<file path="src/rtl/fft_band_colorizer_pkg.sv">
// Shared constants, state encoding and default band table for the FFT band colorizer.
package fft_color_pkg;

    localparam int unsigned NUM_BANDS = 7;
    localparam int unsigned COLOR_W   = 12;
    localparam int unsigned LEVEL_W   = 4;
    localparam int unsigned PAL_W     = NUM_BANDS * COLOR_W;

    typedef enum logic [0:0] {
        StAccum,
        StMap
    } state_e;

    // Edges E0..E7, E0 in the low slice; DC bin 0 and 1 are left out.
    localparam logic [79:0] DEFAULT_BAND_EDGES = {
        10'd512, 10'd256, 10'd128, 10'd64, 10'd32, 10'd16, 10'd8, 10'd2
    };

    localparam logic [83:0] DEFAULT_BAND_HUES = {
        12'hF0F, 12'h00F, 12'h0FF, 12'h0F0, 12'hFF0, 12'hF80, 12'hF00
    };

endpackage

</file>
<file path="src/rtl/fft_band_colorizer_if.sv">
// Valid/ready stream of FFT magnitude samples feeding the colorizer.
interface fft_band_colorizer_if #(
    parameter int unsigned IDX_W = 10,
    parameter int unsigned MAG_W = 16
);

    logic             valid;
    logic             ready;
    logic [IDX_W-1:0] index;
    logic [MAG_W-1:0] mag;
    logic             last;

    modport master (output valid, output index, output mag, output last, input ready);
    modport slave  (input valid, input index, input mag, input last, output ready);

endinterface

</file>
<file path="src/rtl/fft_band_colorizer_scale.sv">
// Combinational scaling of an RGB444 hue by a 4-bit intensity level.
module band_color_scale
    import fft_color_pkg::*;
(
    input  logic [COLOR_W-1:0] hue_i,
    input  logic [LEVEL_W-1:0] level_i,
    input  logic               zero_i,
    output logic [COLOR_W-1:0] rgb_o
);

    // (h * (level + 1)) >> 4 keeps the top nibble, so level 15 returns h unchanged.
    function automatic logic [3:0] scale_ch(input logic [3:0] h, input logic [4:0] m);
        return 4'((9'(h) * 9'(m)) >> 4);
    endfunction

    logic [4:0] mult;

    always_comb begin
        mult  = {1'b0, level_i} + 5'd1;
        rgb_o = '0;
        if (!zero_i) begin
            rgb_o = {scale_ch(hue_i[11:8], mult),
                     scale_ch(hue_i[7:4], mult),
                     scale_ch(hue_i[3:0], mult)};
        end
    end

endmodule

</file>
<file path="src/rtl/fft_band_colorizer.sv">
// Tracks per-band FFT peaks, maps them to a 7-entry RGB444 palette and publishes it on vsync fall.
module fft_band_colorizer
    import fft_color_pkg::*;
#(
    parameter int unsigned           IDX_W      = 10,
    parameter int unsigned           MAG_W      = 16,
    parameter int unsigned           MAG_SHIFT  = 12,
    parameter logic [8*IDX_W-1:0]    BAND_EDGES = DEFAULT_BAND_EDGES,
    parameter logic [PAL_W-1:0]      BAND_HUES  = DEFAULT_BAND_HUES
) (
    input  logic                video_clk,
    input  logic                reset,
    fft_band_colorizer_if.slave fft,
    input  logic                vsync,
    output logic [PAL_W-1:0]    FFT_COLOR,
    output logic                colors_valid
);

    state_e               state_q, state_d;
    logic [2:0]           k_q, k_d;
    logic [MAG_W-1:0]     peak_q [NUM_BANDS];
    logic [MAG_W-1:0]     peak_d [NUM_BANDS];
    logic [PAL_W-1:0]     shadow_q, shadow_d;
    logic                 pending_q, pending_d;
    logic                 vsync_q;
    logic [PAL_W-1:0]     color_q, color_d;
    logic                 cvalid_q, cvalid_d;

    logic [NUM_BANDS-1:0] band_hit;
    logic [MAG_W-1:0]     peak_sel;
    logic [MAG_W-1:0]     peak_shift;
    logic [LEVEL_W-1:0]   level;
    logic [COLOR_W-1:0]   hue_sel;
    logic [COLOR_W-1:0]   rgb;
    logic                 vsync_edge;

    assign fft.ready    = (state_q == StAccum);
    assign FFT_COLOR    = color_q;
    assign colors_valid = cvalid_q;
    assign vsync_edge   = vsync_q & ~vsync;

    // Edges are ascending, so at most one band can match a given index.
    always_comb begin
        for (int b = 0; b < NUM_BANDS; b++) begin
            band_hit[b] = (fft.index >= BAND_EDGES[b*IDX_W +: IDX_W]) &&
                          (fft.index <  BAND_EDGES[(b+1)*IDX_W +: IDX_W]);
        end
    end

    always_comb begin
        peak_sel   = peak_q[k_q];
        peak_shift = peak_sel >> MAG_SHIFT;
        level      = (peak_shift > MAG_W'(15)) ? 4'hF : peak_shift[LEVEL_W-1:0];
        hue_sel    = BAND_HUES[COLOR_W*k_q +: COLOR_W];
    end

    band_color_scale u_scale (
        .hue_i   (hue_sel),
        .level_i (level),
        .zero_i  (peak_sel == '0),
        .rgb_o   (rgb)
    );

    always_comb begin
        state_d   = state_q;
        k_d       = k_q;
        peak_d    = peak_q;
        shadow_d  = shadow_q;
        pending_d = pending_q;
        color_d   = color_q;
        cvalid_d  = cvalid_q;

        if (vsync_edge && pending_q) begin
            color_d   = shadow_q;
            pending_d = 1'b0;
            cvalid_d  = 1'b1;
        end

        unique case (state_q)
            StAccum: begin
                if (fft.valid) begin
                    for (int b = 0; b < NUM_BANDS; b++) begin
                        if (band_hit[b] && (fft.mag > peak_q[b])) begin
                            peak_d[b] = fft.mag;
                        end
                    end
                    if (fft.last) begin
                        state_d = StMap;
                        k_d     = 3'd0;
                    end
                end
            end
            StMap: begin
                shadow_d[COLOR_W*k_q +: COLOR_W] = rgb;
                peak_d[k_q]                      = '0;
                // A completed frame re-arms pending even if it is being published this cycle.
                if (k_q == 3'(NUM_BANDS - 1)) begin
                    state_d   = StAccum;
                    pending_d = 1'b1;
                end else begin
                    k_d = k_q + 3'd1;
                end
            end
        endcase
    end

    always_ff @(posedge video_clk) begin
        if (reset) begin
            state_q   <= StAccum;
            k_q       <= 3'd0;
            peak_q    <= '{default: '0};
            shadow_q  <= '0;
            pending_q <= 1'b0;
            vsync_q   <= 1'b1;
            color_q   <= '0;
            cvalid_q  <= 1'b0;
        end else begin
            state_q   <= state_d;
            k_q       <= k_d;
            peak_q    <= peak_d;
            shadow_q  <= shadow_d;
            pending_q <= pending_d;
            vsync_q   <= vsync;
            color_q   <= color_d;
            cvalid_q  <= cvalid_d;
        end
    end

endmodule

</file>
<file path="src/flat_wrapper.sv">
// flat-port wrapper written by rule: the top's interface ports become plain ports
module fft_band_colorizer_flat import fft_color_pkg::*;
#(
    parameter int unsigned           IDX_W      = 10,
    parameter int unsigned           MAG_W      = 16,
    parameter int unsigned           MAG_SHIFT  = 12,
    parameter logic [8*IDX_W-1:0]    BAND_EDGES = DEFAULT_BAND_EDGES,
    parameter logic [PAL_W-1:0]      BAND_HUES  = DEFAULT_BAND_HUES
)
  (video_clk, reset, vsync, FFT_COLOR, colors_valid, fft_valid, fft_index, fft_mag, fft_last, fft_ready);
  fft_band_colorizer_if #(.IDX_W(IDX_W), .MAG_W(MAG_W)) fft_i ();
  input  logic video_clk;
  input  logic reset;
  input  logic vsync;
  output logic [PAL_W-1:0] FFT_COLOR;
  output logic colors_valid;
  input wire logic [$bits(fft_i.valid)-1:0] fft_valid;
  input wire logic [$bits(fft_i.index)-1:0] fft_index;
  input wire logic [$bits(fft_i.mag)-1:0] fft_mag;
  input wire logic [$bits(fft_i.last)-1:0] fft_last;
  output wire logic [$bits(fft_i.ready)-1:0] fft_ready;
  assign fft_i.valid = fft_valid;
  assign fft_i.index = fft_index;
  assign fft_i.mag = fft_mag;
  assign fft_i.last = fft_last;
  assign fft_ready = fft_i.ready;
  fft_band_colorizer #(.IDX_W(IDX_W), .MAG_W(MAG_W), .MAG_SHIFT(MAG_SHIFT), .BAND_EDGES(BAND_EDGES), .BAND_HUES(BAND_HUES)) u_core (.video_clk(video_clk), .reset(reset), .fft(fft_i), .vsync(vsync), .FFT_COLOR(FFT_COLOR), .colors_valid(colors_valid));
endmodule
</file>
<file path="config.mk">
export PLATFORM = ihp-sg13g2
export DESIGN_NAME = fft_band_colorizer_flat
export DESIGN_NICKNAME = d
export VERILOG_FILES = /design/src/rtl/fft_band_colorizer_pkg.sv /design/src/rtl/fft_band_colorizer_if.sv /design/src/rtl/fft_band_colorizer_scale.sv /design/src/rtl/fft_band_colorizer.sv /design/src/flat_wrapper.sv
export SDC_FILE = /design/constraint.sdc
export NUM_CORES = 1
export LEC_CHECK = 0
export BUFFER_PORTS_ARGS = -buffer_cell sg13g2_buf_2
export CORE_MARGIN = 20
export CORE_UTILIZATION = 50
export CTS_CLUSTER_SIZE = 8
export DETAILED_ROUTE_END_ITERATION = 8
export PLACE_DENSITY_LB_ADDON = 0.12
export SLEW_MARGIN = 20
export SYNTH_ARGS = -nofsm -noshare
export SYNTH_HDL_FRONTEND = slang
export SYNTH_SLANG_ARGS = --single-unit
</file>
<file path="constraint.sdc">
create_clock -name video_clk -period 1.6 [get_ports video_clk]
set_clock_uncertainty 0.05 [all_clocks]
set_input_delay 0.32 -clock video_clk [delete_from_list [all_inputs] [get_ports video_clk]]
set_output_delay 0.32 -clock video_clk [all_outputs]
set_load 0.01 [all_outputs]
</file>
* After elaboration in Yosys (flattened, before gate mapping)
Index checks and enable logic that the tools add are counted.
Widths: inputs -> output; s select.
** Word-level totals
- Bits of input ports :: 31
- Logic and storage cells :: 118
- Output and inout bits :: 86
- Bits in registers :: 287
** Cells by class
- Multiplexer cells :: 28
- $lt $le $gt $ge :: 24
- Add/sub/neg operators :: 3
- Bitwise gates (word level) :: 6
- Equal/unequal tests :: 11
- Shift-type cells :: 3
- Reduce and logical (&&, ||, !) cells :: 25
- Multipliers :: 4
** Operator list (number)
- $pmux 112 s2 :: 1
- $mux 16 :: 10
- $and 112x112->112 :: 1
- $gt 16x16->1 :: 7
- $mux 112 :: 1
- $not 112->112 :: 1
- $bwmux 84 :: 1
- $shift 12x34->84 const A :: 1
- $shiftx 12x34->84 :: 1
- $shiftx 84x8->12 const A :: 1
- $bmux 16 s3 :: 1
- $demux 16 s3 :: 1
- $neg 7->34 :: 1
- $mul 4x5->8 :: 3
- $logic_and 1x1->1 :: 16
- $logic_not 16->1 :: 1
- $ne 2x1->1 const B :: 7
- $reduce_and 2->1 :: 7
- $mux 12 :: 1
- $ge 10x2->1 const B :: 1
- $ge 10x4->1 const B :: 1
- $ge 10x5->1 const B :: 1
- $ge 10x6->1 const B :: 1
- $ge 10x7->1 const B :: 1
- 26 further kinds :: 36

* Depth between registers and ports, before layout
- Depth after elaboration :: 11
- Mapped depth :: 12
- Depth with buffers taken out :: 7

* Cells and area by module
Synthesis repeated with hierarchy kept, for this count alone.
** Second synthesis, totals
- Cells, all modules :: 2466
- Area, all modules :: 34990.9 um2
** Modules (own cells, without submodules)
- fft_band_colorizer :: cells an instance 2035, sequential area each 14255.7 um2, area an instance 30756.8 um2, instances 1
- band_color_scale :: cells an instance 431, sequential area each 0.0 um2, area an instance 4234.2 um2, instances 1

* Worst setup path before layout
Ideal clock, no wire load.
- Path type :: input port to flip-flop
- Start point :: input port fft_mag[15]
- End point :: register u_core.peak_q[85] (netlist name)
- Stages on the path :: 10
- Path slack :: -173 ps
- Data required time :: 1428 ps
- Arrival time :: 1601 ps
- Setup time :: 122 ps
- Path buffers :: 3
- Cells stage by stage :: buf_16 xor2_1 nor4_2 nand4_1 nor4_2 o21ai_1 a221oi_1 buf_8 buf_16 mux2_1
** On the way
- Longest elaborated chain between the ends :: 4
** RTL lines
- from (decl) :: line flat_wrapper.sv:19 : input wire logic [$bits(fft_i.mag)-1:0] fft_mag;
- $gt 16x16->1 :: line fft_band_colorizer.sv:83 : if (band_hit[b] && (fft.mag > peak_q[b])) begin
- $logic_and 1x1->1 :: line fft_band_colorizer.sv:83
- $ne 2x1->1 (no source line)
- $reduce_and 2->1 (no source line)
- to (signal assigned) :: line fft_band_colorizer.sv:120 : peak_q <= peak_d;
- to (decl) :: line fft_band_colorizer.sv:21 : logic [MAG_W-1:0] peak_q [NUM_BANDS];
Every way passes these cells.
A chain may end at the register's enable or synchronous reset.

* Worst setup path in the final report
- Start point :: register u_core.k_q[1]
- End point :: register u_core.shadow_q[6]
** On the way
- Longest elaborated chain between the ends :: 11
- Elaborated cells on any way between the ends :: 18
- Classes of those cells :: 2 x add/sub; 4 x mul; 1 x order compare; 3 x shift; 6 x mux; 1 x bitwise; 1 x reduce/logical
** RTL lines
- from (decl) :: line fft_band_colorizer.sv:20 : logic [2:0] k_q, k_d;
- from (signal assigned) :: line fft_band_colorizer.sv:119 : k_q <= k_d;
- parallel branches: the longest is 10 deep, another holds $mul 4x5->8
- $bwmux 84 (*) :: line fft_band_colorizer.sv:94 : shadow_d[COLOR_W*k_q +: COLOR_W] = rgb;
- to (signal assigned) :: line fft_band_colorizer.sv:121 : shadow_q <= shadow_d;
- to (decl) :: line fft_band_colorizer.sv:23 : logic [PAL_W-1:0] shadow_q, shadow_d;
Mark *: on every way between the ends. The select of a mux whose other input is x is not followed.

==> reports/qor.yml <==
power:
  p_leak_uw: 1.50
  max-vdd-ir-drop_mv: 14.1
  power_report.internal_total_uw: 14500
  total_switching_power_uw: 2820
  power_frac_clock_pct: 36.6
  switching_share_pct: 16.3
  power.share.combinational_pct: 5.9
  cellPowerDensity_mw_per_mm2: 463
  power_frac_seq_pct: 57.5
detailed_routing:
  remaining_number_of_nets_flagged_by_the_antenna_check_after_routing: 0
  route.detailed.wl_per_inst_um: 25.9
  drc: 0
  detail_route.vias_per_cell: 5.68
  drt_iter0_drc: 788
  drt_pass1_iterations: 5
  num_vias: 14400
  wirelength_um: 65800
global_route:
  grt_pass1_wl_um: 99600
  track_usage_pct: 10.5
  grt_max_degree: 9
  antenna_found_initial: 0
  grt-ovfl-total: 0
  number_of_global_route_vias_before_repair: 14400
sta:
  post-route-worst-setup-slack_ns: -0.0723
  fmax_mhz: 598
  fin_tns_setup_ns: -0.282
  fin_hold_ws_ns: 0.168
  fanout_violations: 0
  min_period_ns: 1.67
  tightestPinTransition_ns: 0.288
  timing.final.crit_share_pct: 105
  grt_setup_unrepaired: "true"
  maxSlewViolCount: 0
  final-setup-viol-count: 9
  report.final.hold_viol_count: 0
  slew-limit-headroom_pct: 88.5
hold_path:
  holdCritPathClass: "in -> reg"
synthesis:
  synth.lib_cells_used.distinct: 34
  synth-seq-cells: 291
  synthDominantAreaCellType: "sg13g2_dfrbpq_1"
  count_of_mapped_cells_out_of_synthesis: 1864
  netlist_top_cells_area: "sg13g2_dfrbpq_1, sg13g2_nand2_1, sg13g2_mux2_1"
  synth_top_area_share_pct: 48.1
  seq_area_frac_synth_pct: 48.1
  synth_area_per_cell_um2: 15.9
  synth-warning-count: 1
  mappedNetlistArea_mm2: 0.0296
floorplanning:
  ioPinCount: 117
  initial_utilization_pct: 51.2
  die_h_um: 283
  core_area_mm2: 0.0578
  tap_cells: 0
  row_count: 63
  floorplan.die.width_um: 283
  design.die.area_mm2: 0.0803
clock_tree:
  clk_transition_reported_paths_ns: 0.03
  clkLatencyLatePin_ns: 0.31
  cts_made_buffers: 46
  cts-htree-levels: 3
  clk_root_buffer_cell: "sg13g2_buf_8"
  holdBufCountCts: 0
  cts_max_path_buffers: 3
  tritoncts_num_sinks: 291
  cts_tree: "built"
worst_setup_path:
  endpoint_kind: "register"
  start_kind: "register"
  setup.worst_path.start: "u_core.k_q[1]$_SDFFE_PP0P_"
  reg_to_reg_critical_path_endpoint: "u_core.shadow_q[6]$_SDFFE_PP0P_"
  worst_ep_arrival_time_ns: 1.80
  worstReg2RegStart: "u_core.k_q[1]$_SDFFE_PP0P_"
  worstPathRequired_ns: 1.73
  rr_worst_depth: 10
  crit_path_end: "u_core.shadow_q[6]$_SDFFE_PP0P_"
  reg2reg_slack_ns: -0.07
  worst-path-max-fanout: 8
  critical_setup_path_class: "reg -> reg"
final_layout:
  utilization_pct: 64.5
  fillCellCount: 2983
  area_growth_syn_to_layout_pct: 25.9
  drive_above_1_share_pct: 14.9
  mostFrequentLayoutCells: "sg13g2_nand2_1, sg13g2_tiehi, sg13g2_buf_1"
  layout.cells.most_common: "sg13g2_nand2_1"
  antenna_cells: 0
  finish.net_count: 2571
status:
  violations: "setup timing"
  status: "finished, violations left"
placement:
  dpl.hpwl_um: 52300
  gp_congestion: 0.503
  port-buffer-count: 115
flow_run:
  max_cap_violations: 0
-- layer usage --
| layer | track usage (%) | routed length [µm] | vias to the layer above |
|---|---|---|---|
| Metal2 | 27.2 | 35700 | 6471 |
| Metal1 | - | - | 7516 |
| Metal3 | 15.6 | 27000 | 455 |
| Metal5 | 0 | 13 | - |
| Metal4 | 0.380 | 3040 | 7 |
-- metrics by stage --
step           cell area (µm²)  setup slack, ns  total power, µW  cells
6_report                 37300          -0.0723            17300   2542
3_5_place_dp             34500           -0.347            10900   2466
5_1_grt                  37300           -0.121            17700   2542
3_3_place_gp             34500           -0.293            10900   2466
2_1_floorplan            31900          -0.0959            10600   2154
4_1_cts                  36800          -0.0401            17300   2530
-- power groups by stage --
stage	Combinational [µW]	Clock (µW)	Sequential, µW
2_1_floorplan	602	0	10000
3_3_place_gp	916	0	10000
3_5_place_dp	931	0	10000
4_1_cts	957	6380	9930
5_1_grt	1110	6630	9930
6_report	1020	6310	9940
-- sequential cells by signal, indices dropped and copies added, names as in the netlist --
name	flops
u_core.peak_q	112
u_core.FFT_COLOR	84
u_core.shadow_q	84
u_core.hue_sel	4
u_core.k_q	3
u_core.colors_valid	1
u_core.pending_q	1
u_core.state_q	1
u_core.vsync_q	1
-- critical path, cell delays in order, from the launching register on --
cell             delay (ns)
sg13g2_dfrbpq_2        0.22
sg13g2_buf_8           0.10
sg13g2_o21ai_1         0.22
sg13g2_a221oi_1        0.19
sg13g2_buf_8           0.12
sg13g2_and2_1          0.08
sg13g2_a221oi_1        0.13
sg13g2_buf_2           0.14
sg13g2_buf_8           0.08
sg13g2_nand3_1         0.10
sg13g2_a21oi_1         0.10
-- cells by family after synthesis --
| family | count (synthesis) | synth area share, % |
|---|---|---|
| other | 1 | 0.0245 |
| muxes | 108 | 6.62 |
| AOI/OAI and AO/OA | 339 | 11.1 |
| xor gates and xnor gates | 45 | 2.21 |
| buffers and inverters | 262 | 8.08 |
| and+or+nand+nor | 818 | 23.9 |
| DFF | 291 | 48.1 |
-- timing repair --
| item | CTS | global route |
|---|---|---|
| setup endpoints to repair | 113 | 164 |
| resized for setup | 21 | 74 |
| setup buffers | 15 | 15 |
| pin swaps | 17 | 40 |
-- how the worst min path moves through the flow --
stage | startpoint | end | slack [ns] | cells after the start
floorplan | u_core.shadow_q[29]$_SDFFE_PP0P_ | u_core.shadow_q[29]$_SDFFE_PP0P_ | 0.22 | 2
global placement | u_core.shadow_q[3]$_SDFFE_PP0P_ | u_core.FFT_COLOR[3]$_SDFFE_PP0P_ | 0.23 | 2
detailed placement | u_core.shadow_q[3]$_SDFFE_PP0P_ | u_core.FFT_COLOR[3]$_SDFFE_PP0P_ | 0.23 | 2
CTS | vsync | u_core.vsync_q$_SDFF_PP1_ | 0.14 | 3
global route | vsync | u_core.vsync_q$_SDFF_PP1_ | 0.15 | 3
finish | vsync | u_core.vsync_q$_SDFF_PP1_ | 0.17 | 3
-- cells in the mapped netlist --
cell / n
sg13g2_nand2_1: 346
sg13g2_dfrbpq_1: 291
sg13g2_a21oi_1: 212
sg13g2_buf_1: 130
sg13g2_mux2_1: 108
sg13g2_nand2b_1: 84
sg13g2_o21ai_1: 80
sg13g2_nor2_1: 70
sg13g2_nor2b_1: 63
sg13g2_and3_1: 60
sg13g2_nand3_1: 53
sg13g2_inv_1: 49
sg13g2_buf_2: 40
sg13g2_and2_1: 38
sg13g2_nor3_1: 37
sg13g2_a221oi_1: 28
sg13g2_xnor2_1: 26
sg13g2_nor4_1: 22
sg13g2_buf_4: 21
sg13g2_xor2_1: 19
sg13g2_nand4_1: 18
sg13g2_buf_8: 17
sg13g2_a22oi_1: 12
sg13g2_a21o_1: 7
sg13g2_or2_1: 7
sg13g2_nand3b_1: 5
sg13g2_or3_1: 5
sg13g2_and4_1: 3
sg13g2_inv_2: 3
sg13g2_nor4_2: 3
sg13g2_or4_1: 3
sg13g2_buf_16: 2
sg13g2_nor2b_2: 1
sg13g2_tiehi: 1
-- area by class of cell --
cell class | count | area [µm²] | area share (%)
clock buffer | 50 | 2070 | 5.56
tie | 291 | 2110 | 5.67
timing repair buffer | 548 | 5290 | 14.2
sequential | 291 | 14300 | 38.3
inverter | 52 | 290 | 0.779
multi-input combinational | 1310 | 13200 | 35.5
(Power assumes the default switching activity.)
